===== src/rtl/snow64_bfloat16_add.sv =====
// Multi-cycle bfloat16 adder (IDLE -> ALIGN -> ADD -> NORM), one operation in flight.
// Define SNOW64_BFLOAT16_ADD_RNE_EN for round-to-nearest-even; default build truncates.
module snow64_bfloat16_add (
  input  logic        clk,
  input  logic        rst_n,
  input  logic        in_start,
  input  logic [15:0] in_a,
  input  logic [15:0] in_b,
  output logic        out_data_valid,
  output logic [15:0] out_data,
  output logic        out_can_accept_cmd
);

  typedef enum logic [1:0] {ST_IDLE, ST_ALIGN, ST_ADD, ST_NORM} state_e;

  localparam logic [15:0] QNAN = 16'h7FC0;

  state_e      state_q, state_d;
  logic [15:0] a_q, a_d, b_q, b_d;
  logic        sign_q, sign_d;
  logic        eff_sub_q, eff_sub_d;
  logic [7:0]  exp_q, exp_d;
  logic [10:0] x_sig_q, x_sig_d;
  logic [10:0] y_sig_q, y_sig_d;
  logic        special_q, special_d;
  logic [15:0] special_val_q, special_val_d;
  logic [11:0] sum_q, sum_d;
  logic        valid_q, valid_d;
  logic [15:0] data_q, data_d;

  // ---------------- state register ----------------
  // NOTE: sequential state uses non-blocking assignments so every flop samples pre-edge values.
  always_ff @(posedge clk or negedge rst_n) begin
    if (!rst_n) begin
      state_q       <= ST_IDLE;
      a_q           <= '0;
      b_q           <= '0;
      sign_q        <= 1'b0;
      eff_sub_q     <= 1'b0;
      exp_q         <= '0;
      x_sig_q       <= '0;
      y_sig_q       <= '0;
      special_q     <= 1'b0;
      special_val_q <= '0;
      sum_q         <= '0;
      valid_q       <= 1'b0;
      data_q        <= '0;
    end else begin
      state_q       <= state_d;
      a_q           <= a_d;
      b_q           <= b_d;
      sign_q        <= sign_d;
      eff_sub_q     <= eff_sub_d;
      exp_q         <= exp_d;
      x_sig_q       <= x_sig_d;
      y_sig_q       <= y_sig_d;
      special_q     <= special_d;
      special_val_q <= special_val_d;
      sum_q         <= sum_d;
      valid_q       <= valid_d;
      data_q        <= data_d;
    end
  end

  // ---------------- next state ----------------
  // NOTE: every always_comb output gets a default first, so no path can infer a latch.
  always_comb begin
    state_d = state_q;
    case (state_q)
      ST_IDLE:  if (in_start) state_d = ST_ALIGN;
      ST_ALIGN: state_d = ST_ADD;
      ST_ADD:   state_d = ST_NORM;
      ST_NORM:  state_d = ST_IDLE;
      default:  state_d = ST_IDLE;
    endcase
  end

  // ---------------- ALIGN datapath ----------------
  logic        a_nan, b_nan, a_inf, b_inf;
  logic [14:0] a_mag, b_mag;
  logic [15:0] x_op, y_op;
  logic [7:0]  x_sig8, y_sig8, exp_diff;
  logic [10:0] y_full, y_shift, lost_mask;
  logic [15:0] spec_val;
  logic        spec_hit;

  always_comb begin
    a_nan = (a_q[14:7] == 8'hFF) && (a_q[6:0] != 7'd0);
    b_nan = (b_q[14:7] == 8'hFF) && (b_q[6:0] != 7'd0);
    a_inf = (a_q[14:7] == 8'hFF) && (a_q[6:0] == 7'd0);
    b_inf = (b_q[14:7] == 8'hFF) && (b_q[6:0] == 7'd0);
    // Denormals flush to zero by zeroing the whole magnitude.
    a_mag = (a_q[14:7] == 8'd0) ? 15'd0 : a_q[14:0];
    b_mag = (b_q[14:7] == 8'd0) ? 15'd0 : b_q[14:0];
    if (a_mag >= b_mag) begin
      x_op = {a_q[15], a_mag};
      y_op = {b_q[15], b_mag};
    end else begin
      x_op = {b_q[15], b_mag};
      y_op = {a_q[15], a_mag};
    end
    x_sig8    = {x_op[14:7] != 8'd0, x_op[6:0]};
    y_sig8    = {y_op[14:7] != 8'd0, y_op[6:0]};
    exp_diff  = x_op[14:7] - y_op[14:7];
    y_full    = {y_sig8, 3'b000};
    lost_mask = '0;
    if (exp_diff >= 8'd11) begin
      y_shift = {10'd0, y_sig8 != 8'd0};
    end else begin
      lost_mask = (11'd1 << exp_diff) - 11'd1;
      y_shift   = y_full >> exp_diff;
      y_shift[0] = y_shift[0] | (|(y_full & lost_mask));
    end

    spec_hit = 1'b1;
    spec_val = QNAN;
    if (a_nan || b_nan || (a_inf && b_inf && (a_q[15] != b_q[15]))) spec_val = QNAN;
    else if (a_inf)                                                  spec_val = a_q;
    else if (b_inf)                                                  spec_val = b_q;
    else                                                             spec_hit = 1'b0;
  end

  always_comb begin
    a_d           = a_q;
    b_d           = b_q;
    sign_d        = sign_q;
    eff_sub_d     = eff_sub_q;
    exp_d         = exp_q;
    x_sig_d       = x_sig_q;
    y_sig_d       = y_sig_q;
    special_d     = special_q;
    special_val_d = special_val_q;
    sum_d         = sum_q;
    if (state_q == ST_IDLE && in_start) begin
      a_d = in_a;
      b_d = in_b;
    end
    if (state_q == ST_ALIGN) begin
      sign_d        = x_op[15];
      eff_sub_d     = x_op[15] ^ y_op[15];
      exp_d         = x_op[14:7];
      x_sig_d       = {x_sig8, 3'b000};
      y_sig_d       = y_shift;
      special_d     = spec_hit;
      special_val_d = spec_val;
    end
    if (state_q == ST_ADD) begin
      // X has the larger magnitude, so the difference never goes negative.
      sum_d = eff_sub_q ? ({1'b0, x_sig_q} - {1'b0, y_sig_q})
                        : ({1'b0, x_sig_q} + {1'b0, y_sig_q});
    end
  end

  // ---------------- NORM datapath ----------------
  logic [3:0]        lz;
  logic [10:0]       norm_m;
  logic signed [9:0] e_norm, e_fin;
  logic              rnd_inc;
  logic [8:0]        mant_r;
  logic [15:0]       result;
`ifndef SNOW64_BFLOAT16_ADD_RNE_EN
  logic              grs_unused;
`endif

  always_comb begin
    lz = 4'd11;
    for (int i = 0; i <= 10; i++) begin
      if (sum_q[i]) lz = 4'(10 - i);
    end
    if (sum_q[11]) begin
      norm_m = {sum_q[11:2], sum_q[1] | sum_q[0]};
      e_norm = $signed({2'b00, exp_q}) + 10'sd1;
    end else begin
      norm_m = sum_q[10:0] << lz;
      e_norm = $signed({2'b00, exp_q}) - $signed({6'd0, lz});
    end
`ifdef SNOW64_BFLOAT16_ADD_RNE_EN
    rnd_inc = norm_m[2] & (norm_m[1] | norm_m[0] | norm_m[3]);
`else
    rnd_inc    = 1'b0;
    grs_unused = |norm_m[2:0];
`endif
    mant_r = {1'b0, norm_m[10:3]} + {8'd0, rnd_inc};
    e_fin  = mant_r[8] ? (e_norm + 10'sd1) : e_norm;

    if (special_q)                result = special_val_q;
    else if (sum_q == 12'd0)      result = 16'h0000;
    else if (e_norm <= 10'sd0)    result = {sign_q, 15'd0};
    else if (e_fin >= 10'sd255)   result = {sign_q, 8'hFF, 7'd0};
    else                          result = {sign_q, e_fin[7:0], mant_r[8] ? 7'd0 : mant_r[6:0]};
  end

  always_comb begin
    valid_d = (state_q == ST_NORM);
    data_d  = (state_q == ST_NORM) ? result : data_q;
  end

  // ---------------- outputs ----------------
  always_comb begin
    out_can_accept_cmd = (state_q == ST_IDLE);
    out_data_valid     = valid_q;
    out_data           = data_q;
  end

endmodule


===== config.mk =====
export PLATFORM = ihp-sg13g2
export DESIGN_NAME = snow64_bfloat16_add
export DESIGN_NICKNAME = d
export VERILOG_FILES = /design/src/rtl/snow64_bfloat16_add.sv
export SDC_FILE = /design/constraint.sdc
export NUM_CORES = 1
export LEC_CHECK = 0
export ABC_CLOCK_PERIOD_IN_PS = 2300
export BUFFER_PORTS_ARGS = -buffer_cell sg13g2_buf_2
export CAP_MARGIN = 40
export CORE_MARGIN = 35
export CORE_UTILIZATION = 55
export DETAILED_ROUTE_END_ITERATION = 6
export HOLD_SLACK_MARGIN = 0.03
export PLACE_DENSITY = 0.9
export SYNTH_ARGS = -nofsm -noshare
export SYNTH_HDL_FRONTEND = slang
export SYNTH_SLANG_ARGS = --single-unit
export TNS_END_PERCENT = 50

===== constraint.sdc =====
create_clock -name clk -period 2.3 [get_ports clk]
set_clock_uncertainty 0.1 [all_clocks]
set_input_delay 0.23 -clock clk [delete_from_list [all_inputs] [get_ports clk]]
set_output_delay 0.23 -clock clk [all_outputs]
set_load 0.05 [all_outputs]

===== ihp-sg13g2_excerpts/config.mk =====
# Some lines of ihp-sg13g2/config.mk
# The design's config.mk overrides what is set with ?=.
export DONT_USE_CELLS += \
sg13g2_lgcp_1 \
sg13g2_sighold \
sg13g2_slgcp_1 \
sg13g2_dfrbp_2
export CORE_MARGIN ?= 17.5
export PLACE_DENSITY ?= 0.65
export MIN_ROUTING_LAYER    ?= Metal2
export MAX_ROUTING_LAYER    ?= Metal5

===== ihp-sg13g2_excerpts/tech.lef =====
# Some lines of ihp-sg13g2/lef/sg13g2_tech.lef
LAYER Metal2
  TYPE ROUTING ;
  DIRECTION VERTICAL ;
  PITCH 0.48 ;
  WIDTH 0.20 ;
END Metal2
LAYER Metal3
  TYPE ROUTING ;
  DIRECTION HORIZONTAL ;
  PITCH 0.42 ;
  WIDTH 0.20 ;
END Metal3
LAYER Metal4
  TYPE ROUTING ;
  DIRECTION VERTICAL ;
  PITCH 0.48 ;
  WIDTH 0.20 ;
END Metal4
LAYER Metal5
  TYPE ROUTING ;
  DIRECTION HORIZONTAL ;
  PITCH 0.42 ;
  WIDTH 0.20 ;
END Metal5
# Some lines of ihp-sg13g2/lef/sg13g2_stdcell.lef
SITE CoreSite
  CLASS CORE ;
  SIZE 0.48 BY 3.78 ;
END CoreSite

===== ihp-sg13g2_excerpts/setRC.tcl =====
# Some lines of ihp-sg13g2/setRC.tcl
# kohm/um and pF/um, for estimates until the routed wires are extracted.
set_layer_rc -layer Metal2 -resistance 2.53519E-03 -capacitance 1.69121E-04
set_layer_rc -layer Metal3 -resistance 1.54329E-03 -capacitance 1.82832E-04
set_layer_rc -layer Metal4 -resistance 6.31424E-04 -capacitance 1.66454E-04
set_layer_rc -layer Metal5 -resistance 6.84051E-04 -capacitance 8.57431E-05
set_wire_rc -signal -resistance 2.07259E-03 -capacitance 1.73072E-04
set_wire_rc -clock -resistance 2.48603E-03 -capacitance 1.44812E-04

===== ihp-sg13g2_excerpts/cells.lib =====
/* Excerpt of the cell library that the flow read, with its values unchanged. It holds, for a
   selection of cell families, the type with the most total area after synthesis of run 1. It also
   covers part of the worst setup path after layout of run 1. Delay tables are given for some arcs
   of that path. Other cells, attributes and tables are omitted. */
/* ihp-sg13g2/lib/sg13g2_stdcell_typ_1p20V_25C.lib */
library (sg13g2_stdcell_typ_1p20V_25C) {
  delay_model : table_lookup;
  capacitive_load_unit (1,pf);
  leakage_power_unit : "1pW";
  time_unit : "1ns";
  voltage_unit : "1V";
  input_threshold_pct_fall : 50;
  input_threshold_pct_rise : 50;
  nom_temperature : 25;
  nom_voltage : 1.2;
  output_threshold_pct_fall : 50;
  output_threshold_pct_rise : 50;
  slew_lower_threshold_pct_fall : 20;
  slew_lower_threshold_pct_rise : 20;
  slew_upper_threshold_pct_fall : 80;
  slew_upper_threshold_pct_rise : 80;
  operating_conditions (sg13g2_stdcell_typ_1p20V_25C) {
    process : 1;
    temperature : 25;
    voltage : 1.2;
  }
  lu_table_template (TIMING_DELAY_7x7ds1) {
    variable_1 : input_net_transition;
    variable_2 : total_output_net_capacitance;
  }
  cell (sg13g2_dfrbpq_1) {
    area : 48.9888;
    cell_leakage_power : 510.516;
    pin (Q) {
      direction : "output";
      function : "IQ";
      max_capacitance : 0.3;
    }
    pin (CLK) {
      direction : "input";
      capacitance : 0.00276968;
    }
    pin (D) {
      direction : "input";
      capacitance : 0.00141962;
    }
    pin (RESET_B) {
      direction : "input";
      capacitance : 0.00508666;
    }
    ff (IQ,IQN) {
      clear : "RESET_B'";
      clocked_on : "CLK";
      next_state : "D";
    }
  }
  cell (sg13g2_mux2_1) {
    area : 18.144;
    cell_leakage_power : 246.339;
    pin (X) {
      direction : "output";
      function : "(!S*A0)+(S*A1)";
      max_capacitance : 0.3;
    }
    pin (A0) {
      direction : "input";
      capacitance : 0.00278055;
    }
    pin (A1) {
      direction : "input";
      capacitance : 0.00288461;
    }
    pin (S) {
      direction : "input";
      capacitance : 0.00505031;
    }
  }
  cell (sg13g2_nand2_1) {
    area : 7.2576;
    cell_leakage_power : 81.2456;
    pin (Y) {
      direction : "output";
      function : "!(A*B)";
      max_capacitance : 0.3;
    }
    pin (A) {
      direction : "input";
      capacitance : 0.00288593;
    }
    pin (B) {
      direction : "input";
      capacitance : 0.00297812;
    }
  }
  cell (sg13g2_nand3_1) {
    area : 9.072;
    pin (Y) {
      direction : "output";
      function : "!(A*B*C)";
      max_capacitance : 0.3;
      timing () {
        related_pin : "C";
        timing_sense : negative_unate;
        timing_type : combinational;
        cell_fall (TIMING_DELAY_7x7ds1) {
          index_1 ("0.0186, 0.0966, 0.174, 0.3294, 0.6408, 1.263, 2.5074");
          index_2 ("0.001, 0.0234, 0.039, 0.0648, 0.108, 0.18, 0.3");
          values ( \
            "0.0571511, 0.192513, 0.285443, 0.439264, 0.696317, 1.12471, 1.839", \
            "0.0828929, 0.223763, 0.317191, 0.471129, 0.728545, 1.15743, 1.87152", \
            "0.099889, 0.250183, 0.344842, 0.499122, 0.756678, 1.18554, 1.8998", \
            "0.123249, 0.295429, 0.395541, 0.55316, 0.811579, 1.24064, 1.95658", \
            "0.153729, 0.37037, 0.482429, 0.65214, 0.919915, 1.35218, 2.06685", \
            "0.191117, 0.4857, 0.621321, 0.817591, 1.11162, 1.56554, 2.29138", \
            "0.248953, 0.650458, 0.832689, 1.07665, 1.42319, 1.93123, 2.70611" \
          );
        }
      }
    }
    pin (A) {
      direction : "input";
      capacitance : 0.00287977;
    }
    pin (B) {
      direction : "input";
      capacitance : 0.00300949;
    }
    pin (C) {
      direction : "input";
      capacitance : 0.00297917;
    }
  }
  cell (sg13g2_nor2b_2) {
    area : 12.7008;
    pin (Y) {
      direction : "output";
      function : "!(A+!B_N)";
      max_capacitance : 0.6;
      timing () {
        related_pin : "B_N";
        timing_sense : positive_unate;
        timing_type : combinational;
        cell_rise (TIMING_DELAY_7x7ds1) {
          index_1 ("0.0186, 0.0966, 0.174, 0.3294, 0.6408, 1.263, 2.5074");
          index_2 ("0.001, 0.0468, 0.078, 0.1296, 0.216, 0.36, 0.6");
          values ( \
            "0.0785573, 0.213982, 0.30378, 0.452294, 0.700361, 1.11411, 1.80351", \
            "0.116584, 0.252127, 0.34221, 0.490906, 0.739416, 1.15316, 1.84362", \
            "0.14183, 0.278166, 0.368214, 0.51686, 0.765546, 1.17908, 1.86885", \
            "0.178896, 0.316831, 0.406917, 0.555457, 0.803968, 1.21797, 1.90772", \
            "0.230183, 0.372619, 0.462722, 0.611102, 0.859727, 1.27363, 1.96328", \
            "0.299348, 0.451771, 0.541562, 0.690273, 0.938432, 1.35275, 2.04218", \
            "0.39223, 0.563752, 0.653312, 0.801278, 1.05065, 1.46385, 2.15312" \
          );
        }
      }
    }
    pin (A) {
      direction : "input";
      capacitance : 0.00567165;
    }
    pin (B_N) {
      direction : "input";
      capacitance : 0.00268047;
    }
  }
  cell (sg13g2_o21ai_1) {
    area : 9.072;
    cell_leakage_power : 126.64;
    pin (Y) {
      direction : "output";
      function : "!((A1+A2)*B1)";
      max_capacitance : 0.3;
    }
    pin (A1) {
      direction : "input";
      capacitance : 0.00337155;
    }
    pin (A2) {
      direction : "input";
      capacitance : 0.0033406;
    }
    pin (B1) {
      direction : "input";
      capacitance : 0.00320963;
    }
  }
}

* The excerpt's cells in the synthesized netlist of run 1
Instances and area:
- dfrbpq_1 | count 96, total area 4702.9 um2
- mux2_1 | count 71, total area 1288.2 um2
- o21ai_1 | count 98, total area 889.1 um2
- nand2_1 | count 102, total area 740.3 um2
- nand3_1 | count 22, total area 199.6 um2
- nor2b_2 | count 1, total area 12.7 um2
- types not in the excerpt (32) | count 561, total area 5721.9 um2
- all cells | count 951, total area 13554.7 um2

* Cell delays on the worst setup path of the routed design of run 1
Extracted parasitics: loads include the wires, and delays are computed at the effective capacitance, not at the whole load.
Start of the path: path kind register to register, launch clock arrival 0.2977 ns
Arc by arc:
- dfrbpq_2 | timing arc CLK to Q, transitions rise to rise, wire delay to the input 0.0000 ns, input slew 0.0307 ns, load 0.0142 pF, cell delay 0.1939 ns
- buf_2 | timing arc A to X, transitions rise to rise, wire delay to the input 0.0001 ns, input slew 0.0421 ns, load 0.0093 pF, cell delay 0.0801 ns
- nor2b_2 | timing arc B_N to Y, transitions rise to rise, wire delay to the input 0.0002 ns, input slew 0.0310 ns, load 0.0112 pF, cell delay 0.1147 ns
- a221oi_1 | timing arc B1 to Y, transitions rise to fall, wire delay to the input 0.0001 ns, input slew 0.0687 ns, load 0.0062 pF, cell delay 0.0898 ns
- nand3b_1 | timing arc A_N to Y, transitions fall to fall, wire delay to the input 0.0001 ns, input slew 0.0856 ns, load 0.0131 pF, cell delay 0.1775 ns
- a221oi_1 | timing arc A1 to Y, transitions fall to rise, wire delay to the input 0.0003 ns, input slew 0.1313 ns, load 0.0140 pF, cell delay 0.2628 ns
- buf_2 | timing arc A to X, transitions rise to rise, wire delay to the input 0.0003 ns, input slew 0.2347 ns, load 0.0291 pF, cell delay 0.1769 ns
- o21ai_1 | timing arc A2 to Y, transitions rise to fall, wire delay to the input 0.0004 ns, input slew 0.0737 ns, load 0.0105 pF, cell delay 0.0994 ns
- or4_1 | timing arc D to X, transitions fall to fall, wire delay to the input 0.0002 ns, input slew 0.0802 ns, load 0.0154 pF, cell delay 0.2170 ns
- buf_1 | timing arc A to X, transitions fall to fall, wire delay to the input 0.0003 ns, input slew 0.0825 ns, load 0.0066 pF, cell delay 0.0937 ns
- a221oi_1 | timing arc A2 to Y, transitions fall to rise, wire delay to the input 0.0001 ns, input slew 0.0314 ns, load 0.0055 pF, cell delay 0.1636 ns
- a221oi_1 | timing arc C1 to Y, transitions rise to fall, wire delay to the input 0.0001 ns, input slew 0.1383 ns, load 0.0058 pF, cell delay 0.0758 ns
- buf_2 | timing arc A to X, transitions fall to fall, wire delay to the input 0.0001 ns, input slew 0.0901 ns, load 0.0311 pF, cell delay 0.1354 ns
- buf_1 | timing arc A to X, transitions fall to fall, wire delay to the input 0.0002 ns, input slew 0.0606 ns, load 0.0046 pF, cell delay 0.0794 ns
- buf_1 | timing arc A to X, transitions fall to fall, wire delay to the input 0.0001 ns, input slew 0.0254 ns, load 0.0083 pF, cell delay 0.0735 ns
- nand2_2 | timing arc A to Y, transitions fall to rise, wire delay to the input 0.0001 ns, input slew 0.0347 ns, load 0.0152 pF, cell delay 0.0462 ns
- or2_1 | timing arc B to X, transitions rise to rise, wire delay to the input 0.0003 ns, input slew 0.0466 ns, load 0.0065 pF, cell delay 0.0805 ns
- nand3_1 | timing arc C to Y, transitions rise to fall, wire delay to the input 0.0001 ns, input slew 0.0373 ns, load 0.0083 pF, cell delay 0.1081 ns
- mux2_1 | timing arc A1 to X, transitions fall to fall, wire delay to the input 0.0001 ns, input slew 0.0938 ns, load 0.0034 pF, cell delay 0.1358 ns
At the end point: data arrival time 2.7050 ns, required time 2.3800 ns, path slack -0.3250 ns

==> results.yml, run 1 <==
run_status:
  status: "finished with violations"
  violations: "max-fanout violations, negative setup slack"
clocking:
  cts_tree: "done"
  clockBufferDepth: 2
  cts_root_buffer: "buf_8"
  cts_buffers: 17
  cts_htree_levels: 4
  path_clk_slew_ns: 0.03
  cts.sinks: 96
  clk_latency_ns: 0.30
timing:
  setup_violations: 11
  hold_violations: 0
  worstMarginPinSlew_ns: 0.436
  fanout_violations: 1
  period_minus_slack_ns: 2.63
  finalCritPeriodShare_pct: 114
  final_max_slew_viol_count: 0
  clock.fmax_mhz: 381
  slew_headroom_pct: 82.6
  grt_setup_unrepaired: "yes"
  setup_ws_ns: -0.325
global_route:
  grt_max_degree: 17
  grt_pass1_vias: 7493
  grt_pass1_wl_um: 50900
  overflow: 0
  grt_usage_pct: 8.27
  grt_antenna_before_repair: 0
floorplan:
  dieArea_mm2: 0.0515
  start_util_pct: 57.3
  die_w_um: 227
  die_h_um: 227
  fp-row-count: 40
  core_mm2: 0.0237
  io_pins: 53
  taps: 0
worst_setup_path:
  required_ns: 2.38
  timing.rr.end: "y_sig_q[2]"
  start_kind: "flip-flop"
  cp_common_cell: "a221oi_1"
  critPathLaunch: "a_q[7]"
  critical_path_class: "flip-flop to flip-flop"
  crit_slowest_cell: "a221oi_1"
  slowest_delay_ns: 0.26
  cp.arrival_ns: 2.70
  crit_path_end_kind: "flip-flop"
  r2r_slack_ns: -0.33
  timing.critical_path.cells: "buf_2, nor2b_2, a221oi_1, nand3b_1, a221oi_1, buf_2, o21ai_1, or4_1, buf_1, a221oi_1, a221oi_1, buf_2, buf_1, buf_1, nand2_2, or2_1, nand3_1, mux2_1"
  r2r-start: "a_q[7]"
  reg2reg_depth: 18
  path_max_fanout: 7
  cp-endpoint: "y_sig_q[2]"
detailed_routing:
  wl_metal3_um: 13200
  drtAntennaViolNets: 0
  drc: 0
  wl_metal2_um: 16600
  vias: 8392
  dr.first_iter.drc_count: 899
  routed_wl_um: 34900
  first_pass_iters: 5
  vias_per_cell: 7.26
  dr_wl_metal4_um: 5090
  wire_per_inst_um: 30.2
synthesis:
  yosys_warnings: 1
  synth_area_per_cell_um2: 14.3
  synth.ff_latch_count: 96
  synth_fp_nets: 986
  yosysUniqueCellTypes: 38
  syn_area_mm2: 0.0136
  yosysSeqAreaShare_pct: 34.7
  ys.flop_type: "dfrbpq_1"
  synth_cells: 951
final_layout:
  layout-drive-gt1-share_pct: 13.8
  fin_nets: 1193
  final_core_util_pct: 68.6
  diodes: 0
  postLayoutCellArea_mm2: 0.0162
  syn_to_final_growth_pct: 19.8
placement:
  gp_congestion: 0.525
  place_worst_setup_slack_ns: -0.118
  dp_hpwl_um: 23400
  postPlaceCellArea_mm2: 0.0142
  port_buffers: 52
hold_path:
  hold_class: "primary input to flip-flop"
job:
  drv_cap: 0
==> placed cells by master (no fill, tap or decap), types with 22 or more instances in the layout <==
cell           count
a21oi_1           61
mux2_1            71
xnor2_1           22
buf_2             76
o21ai_1           98
nor3_1            29
nand2_1           98
inv_1             47
dfrbpq_1          81
nand3_1           22
dlygate4sd3_1     31
nor2_1            70
buf_1            165
nand2b_1          34
a221oi_1          31
==> through the flow <==
| stage | instances | hold slack, ns | TNS [ns] |
|---|---|---|---|
| 3_5_place_dp | 1051 | 0.178 | -0.995 |
| 4_1_cts | 1126 | 0.0303 | -0.438 |
| 2_1_floorplan | 951 | 0.162 | 0 |
| 5_1_grt | 1156 | 0.0429 | -4.14 |
| 6_report | 1156 | 0.0542 | -2.71 |
| 3_3_place_gp | 1051 | 0.173 | -0.0858 |
==> cell type report <==
type	instances	area [µm²]
clock buffers	17	749
inverters	47	256
multi-input cells	710	7810
flip-flops and latches	96	4730
repair buffers	286	2700
fillers	1006	7420
==> synth_stat cells (5+ instances only) <==
master / count / area (µm²)
a21o_1: 14 / 178
a21oi_1: 67 / 608
a221oi_1: 31 / 450
a22oi_1: 18 / 195
and2_1: 19 / 172
and4_1: 6 / 87.1
buf_1: 66 / 479
buf_2: 12 / 109
buf_4: 14 / 203
buf_8: 5 / 118
dfrbpq_1: 96 / 4700
inv_1: 47 / 256
mux2_1: 71 / 1290
mux4_1: 8 / 305
nand2_1: 102 / 740
nand2b_1: 34 / 308
nand3_1: 22 / 200
nand3b_1: 8 / 102
nand4_1: 7 / 76.2
nor2_1: 77 / 559
nor2b_1: 15 / 136
nor3_1: 32 / 290
nor4_1: 15 / 163
o21ai_1: 98 / 889
or2_1: 8 / 72.6
or3_1: 6 / 76.2
or4_1: 9 / 131
xnor2_1: 22 / 319
xor2_1: 7 / 102
==> kinds of logic (layout without fill, tap and decap cells) <==
group / after synthesis / in the layout / share of synthesized area (%)
simple gates: 374 / 374 / 24.4
mux: 79 / 79 / 11.8
xor+xnor: 29 / 29 / 3.11
buf+inv: 145 / 350 / 8.93
flops: 96 / 96 / 34.7
compound gates: 228 / 228 / 17.1
==> worst min-delay path by stage <==
stage                          start          endpoint  slack (ns)  depth (start not counted)
global route                   rst_n            sign_q        0.04                          1
CTS                          in_a[9]            a_q[9]        0.03                          2
detailed placement      out_data[15]      out_data[15]        0.18                          2
finish                      in_b[10]           b_q[10]        0.05                          2
global placement        out_data[15]      out_data[15]        0.17                          2
floorplan           special_val_q[6]  special_val_q[6]        0.16                          2
==> what timing repair did <==
action                                 in CTS  in global routing
pin swaps                                  32                 47
gates cloned                                0                  0
hold buffers                               29                  2
setup buffers                              31                 31
resized for setup                          24                 48
endpoints found under the hold margin      29                  2
setup endpoints to repair                  18                 36
==> sequential cells by signal, summed over array words and instances, names as in the netlist, 2 cells and up <==
register,cells
x_sig_q,8
a_q,16
exp_q,8
y_sig_q,11
special_val_q,3
state_q,2
out_data,16
b_q,16
sum_q,12
==> worst max-delay path, delay by kind of cell (launching register included) <==
family | cells | cell delay (ns)
AND/OR/NAND/NOR | 6 | 0.75
buffers and inverters | 6 | 0.64
AO/OA/AOI/OAI | 5 | 0.69
flip-flops | 1 | 0.19
multiplexers | 1 | 0.14
==> routing by layer <==
metal,GRT usage [%],vias up,part of all wire (%)
Metal2,21.8,3820,47
Metal4,1.12,22,15
Metal3,11.4,746,38
Metal1,-,3804,-
Metal5,0,-,0.24
Power of run 1 is left out: the tool's default activity adds up to more than one toggle a clock period on the data nets, which glitch-free logic cannot reach.
==> inputs of run 2 (changes only) <==
--- a/config.mk
+++ b/config.mk
@@ -5,6 +5,7 @@
 export SDC_FILE = /design/constraint.sdc
 export NUM_CORES = 1
 export LEC_CHECK = 0
+export ABC_AREA = 1
 export ABC_CLOCK_PERIOD_IN_PS = 2300
 export BUFFER_PORTS_ARGS = -buffer_cell sg13g2_buf_2
 export CAP_MARGIN = 40
@@ -12,7 +13,7 @@
 export CORE_UTILIZATION = 55
 export DETAILED_ROUTE_END_ITERATION = 6
 export HOLD_SLACK_MARGIN = 0.03
-export PLACE_DENSITY = 0.9
+export PLACE_DENSITY = 0.91
 export SYNTH_ARGS = -nofsm -noshare
 export SYNTH_HDL_FRONTEND = slang
 export SYNTH_SLANG_ARGS = --single-unit
==> results.yml, run 2 <==
floorplan:
  core_mm2: 0.0204
  fp-row-count: 37
  start_util_pct: 57.5
  io_pins: 53
  taps: 0
  dieArea_mm2: 0.0467
  die_w_um: 216
  die_h_um: 216
worst_setup_path:
  critical_path_class: "flip-flop to flip-flop"
  required_ns: 2.37
  crit_path_end_kind: "flip-flop"
  cp_top_family: "simple AND/OR/NAND/NOR gates"
  crit_slowest_cell: "a22oi_1"
  r2r_slack_ns: -0.91
  critPathBufInv: 6
  cp.arrival_ns: 3.28
  slowest_delay_ns: 0.21
  path_max_fanout: 6
  cp_common_cell: "nand2_2"
  start_kind: "flip-flop"
timing:
  final_max_slew_viol_count: 0
  worstMarginPinSlew_ns: 0.440
  fin_tns_setup_ns: -13.60
  clock.fmax_mhz: 311
  grt_setup_unrepaired: "yes"
  hold_violations: 0
  finalCritPeriodShare_pct: 140
  fanout_violations: 1
  slew_headroom_pct: 82.4
  setup_ws_ns: -0.915
  setup_violations: 27
  period_minus_slack_ns: 3.21
final_layout:
  register_area_mm2: 0.00472
  final_cell_mix: "292 x buf_1, 120 x nor2_1, 119 x inv_1, 109 x nand2_1, 108 x o21ai_1"
  layout_commonest_cell: "buf_1"
  n_fill_cell: 787
  multi_input_area_mm2: 0.00615
  layout-drive-gt1-share_pct: 16.1
  syn_to_final_growth_pct: 34.7
  fin_nets: 1330
  diodes: 0
synthesis:
  synth_cells: 923
  synth.top_cells.by_area: "dfrbpq_1 40%, nor2_1 8.5%, o21ai_1 8.3%, nand2_1 7.8%, a21oi_1 6.6%"
  synth_area_per_cell_um2: 12.7
  syn_area_mm2: 0.0117
  yosys_warnings: 1
  yosysTopAreaCell: "dfrbpq_1"
  yosysMostFrequentCell: "nor2_1"
  yosysTopAreaCellShare_pct: 40.1
  synth.ff_latch_count: 96
  yosysUniqueCellTypes: 31
  synth_common_cells: "138 x nor2_1, 126 x nand2_1, 124 x inv_1"
  yosysSeqAreaShare_pct: 40.1
  ys.flop_type: "dfrbpq_1"
  synth_fp_nets: 958
detailed_routing:
  vias: 8387
  first_pass_iters: 4
  vias_per_cell: 6.42
  routed_wl_um: 33100
  wire_per_inst_um: 25.3
  drc: 0
  drtAntennaViolNets: 0
  dr.first_iter.drc_count: 795
clocking:
  cts_tree: "done"
  cts_htree_levels: 4
  clockBufferDepth: 2
  cts.sinks: 96
  clk_latency_ns: 0.30
  path_clk_slew_ns: 0.03
  cts_root_buffer: "buf_8"
  cts_buffers: 17
global_route:
  grt_pass1_vias: 7406
  grt_usage_pct: 8.61
  overflow: 0
  grt_antenna_before_repair: 0
  grt_max_degree: 17
  grt_pass1_wl_um: 48400
run_status:
  violations: "max-fanout violations, negative setup slack"
  status: "finished with violations"
hold_path:
  hold_class: "flip-flop to flip-flop"
job:
  drv_cap: 0
placement:
  place_worst_setup_slack_ns: -0.615
  port_buffers: 52
  dp_hpwl_um: 20900
  gp_congestion: 0.513
-- run 2: cell types whose count changed in the layout (fill, tap and decap cells not counted), moves of 29 or more --
cell / change
nand2_2: +43
a221oi_1: -29
nor2_1: +50
inv_1: +72
mux2_1: -61
buf_1: +127
-- run 2: timing repair --
item                       in CTS  in global routing
hold buffers                   32                  1
hold endpoints to repair       32                  1
setup endpoints to repair      26                 32
gates resized for setup        22                 43
pin swaps                      23                 40
setup buffers                  29                 38
-- run 2: kinds of logic after synthesis --
logic type      count (synthesis)  synth area share [%]
simple gates                  398                  27.9
compound gates                228                  18.3
buf+inv                       168                  9.38
flops                          96                  40.1
xor+xnor                       23                  2.84
mux                            10                  1.55
-- run 2: worst paths after layout --
| path | endpoint | cells past startpoint | start |
|---|---|---|---|
| max | y_sig_q[1] | 33 | a_q[8] |
| max reg2reg | y_sig_q[1] | 33 | a_q[8] |
| min in group asynchronous | special_val_q[15] | 2 | rst_n |
| min | state_q[0] | 1 | state_q[0] |
| min reg2reg | state_q[0] | 1 | state_q[0] |
| max in group asynchronous | b_q[14] | 3 | rst_n |
-- run 2: metrics by stage --
step	instances	util, %	hold slack (ns)	cell area, µm²
finish	1307	77.5	0.191	15800
CTS	1273	75.3	0.0421	15400
detailed placement	1181	67.2	0.177	13700
global placement	1181	67.2	0.173	13700
floorplan	923	-	0.164	11800
global route	1307	77.5	0.204	15800
-- run 2: cell type report --
| cell class | count | share of cell area, % |
|---|---|---|
| clock buffers | 31 | 5.38 |
| flip-flops and latches | 96 | 29.8 |
| inverters | 131 | 4.72 |
| multi-input cells | 659 | 38.9 |
| repair buffers | 390 | 21.2 |
-- run 2: routing by layer --
| metal | routed length [µm] | vias up | track usage (%) |
|---|---|---|---|
| Metal1 | - | 3847 | - |
| Metal2 | 15900 | 3851 | 22.4 |
| Metal3 | 12500 | 685 | 12.0 |
| Metal4 | 4670 | 4 | 1.27 |
| Metal5 | 7 | - | 0 |
-- run 2: worst register-to-register path: cells and delay by family (launching register included) --
| family | cells | stage delay [ns] |
|---|---|---|
| simple gates | 21 | 1.62 |
| buf+inv | 6 | 0.62 |
| compound gates | 6 | 0.59 |
| flops | 1 | 0.19 |
Power of run 2 is left out for the same reason.
==> inputs of run 3 (changes only) <==
--- a/config.mk
+++ b/config.mk
@@ -10,10 +10,10 @@
 export BUFFER_PORTS_ARGS = -buffer_cell sg13g2_buf_2
 export CAP_MARGIN = 40
 export CORE_MARGIN = 35
-export CORE_UTILIZATION = 55
+export CORE_UTILIZATION = 38
 export DETAILED_ROUTE_END_ITERATION = 6
 export HOLD_SLACK_MARGIN = 0.03
-export PLACE_DENSITY = 0.91
+export PLACE_DENSITY = 0.7
 export SYNTH_ARGS = -nofsm -noshare
 export SYNTH_HDL_FRONTEND = slang
 export SYNTH_SLANG_ARGS = --single-unit
==> results.yml, run 3 (synthesis gave the netlist of run 2 again) <==
run_status:
  status: "finished with violations"
  violations: "max-fanout violations, negative setup slack"
final_layout:
  fin_nets: 1298
  postLayoutCellArea_mm2: 0.0154
  diodes: 0
  register_area_mm2: 0.00471
  n_fill_cell: 1784
  syn_to_final_growth_pct: 31.3
  layout-drive-gt1-share_pct: 13.6
  layoutNonFillerInstCount: 1275
  layout_commonest_cell: "buf_1"
  multi_input_area_mm2: 0.00606
  final_cell_mix: "271 x buf_1, 126 x nor2_1, 120 x inv_1, 116 x nand2_1, 108 x o21ai_1"
timing:
  fin_tns_setup_ns: -7.03
  slew_headroom_pct: 82.9
  hold_violations: 0
  clock.fmax_mhz: 346
  setup_ws_ns: -0.592
  period_minus_slack_ns: 2.89
  fanout_violations: 1
  setup_violations: 26
  finalCritPeriodShare_pct: 126
  worstMarginPinSlew_ns: 0.429
  final_max_slew_viol_count: 0
  grt_setup_unrepaired: "yes"
worst_setup_path:
  cp.arrival_ns: 2.97
  crit_path_end_kind: "flip-flop"
  crit_slowest_cell: "dfrbpq_2"
  cp_common_cell: "nand2_2"
  start_kind: "flip-flop"
  reg2reg_depth: 42
  critical_path_class: "flip-flop to flip-flop"
  required_ns: 2.38
  path_max_fanout: 6
  slowest_delay_ns: 0.19
placement:
  place_worst_setup_slack_ns: -0.544
  postPlaceCellArea_mm2: 0.0137
  dpl.cell_count: 1188
  port_buffers: 52
  gp_congestion: 0.500
  dp_hpwl_um: 20200
floorplan:
  taps: 0
  die_h_um: 246
  start_util_pct: 39.3
  die_w_um: 246
  core_mm2: 0.0299
  io_pins: 53
  fp-row-count: 45
  dieArea_mm2: 0.0604
clocking:
  clk_latency_ns: 0.30
  cts_htree_levels: 4
  cts_tree: "done"
  cts_root_buffer: "buf_8"
  path_clk_slew_ns: 0.03
  cts.sinks: 96
  cts_buffers: 17
  clockBufferDepth: 2
global_route:
  grt_pass1_vias: 6842
  grt_pass1_wl_um: 40400
  grt_usage_pct: 5.50
  overflow: 0
  grt_max_degree: 17
  grt_antenna_before_repair: 0
detailed_routing:
  wire_per_inst_um: 20.0
  routed_wl_um: 25500
  first_pass_iters: 5
  vias_per_cell: 5.49
  wl_metal2_um: 13100
  vias: 7003
  wl_metal3_um: 11400
  dr_wl_metal4_um: 1040
  dr.first_iter.drc_count: 306
  drtAntennaViolNets: 0
  drc: 0
job:
  drv_cap: 0
hold_path:
  hold_class: "primary input to asynchronous set/reset pin"
-- run 3: final timing paths --
kind / start / to / slack (ns)
worst min register to register: out_data[15] / out_data[15] / 0.19
worst max register to register: a_q[12] / y_sig_q[0] / -0.59
worst max-delay path: a_q[12] / y_sig_q[0] / -0.59
min in group clk: out_data[15] / out_data[15] / 0.19
worst min-delay path: rst_n / out_data_valid / 0.05
max in group asynchronous: rst_n / a_q[2] / 1.36
-- run 3: final cells by class --
cell class | count | share of cell area [%]
Inverter | 131 | 4.76
Multi-Input combinational cell | 659 | 39.3
Sequential cell | 96 | 30.5
Clock buffer | 31 | 5.52
Timing Repair Buffer | 358 | 19.9
-- run 3: worst max-delay path: cells and delay by family (launching register included) --
kind	cells	cell delay (ns)
DFF	1	0.19
buffers and inverters	3	0.26
and+or+nand+nor	38	2.16
AOI/OAI and AO/OA	1	0.04
-- run 3: layer usage --
| metal | GRT usage, % | share of wire [%] |
|---|---|---|
| Metal2 | 13.2 | 51 |
| Metal3 | 9.18 | 44 |
| Metal4 | 0.0350 | 4.1 |
| Metal5 | 0 | 0.067 |
-- run 3: per-stage QoR --
step | util (%) | hold slack, ns
after CTS | 51.2 | 0.0342
after detailed placement | 45.9 | 0.180
after global placement | 45.9 | 0.176
final | 51.6 | 0.0521
after floorplan | - | 0.164
after global routing | 51.6 | 0.0317
-- run 3: repair_timing --
item	in CTS	in global routing
endpoints found under the hold margin	33	0
hold buffers	33	0
setup endpoints to repair	26	28
pin swaps	12	13
setup buffers	16	7
gates resized for setup	17	10
Power of run 3 is left out for the same reason.
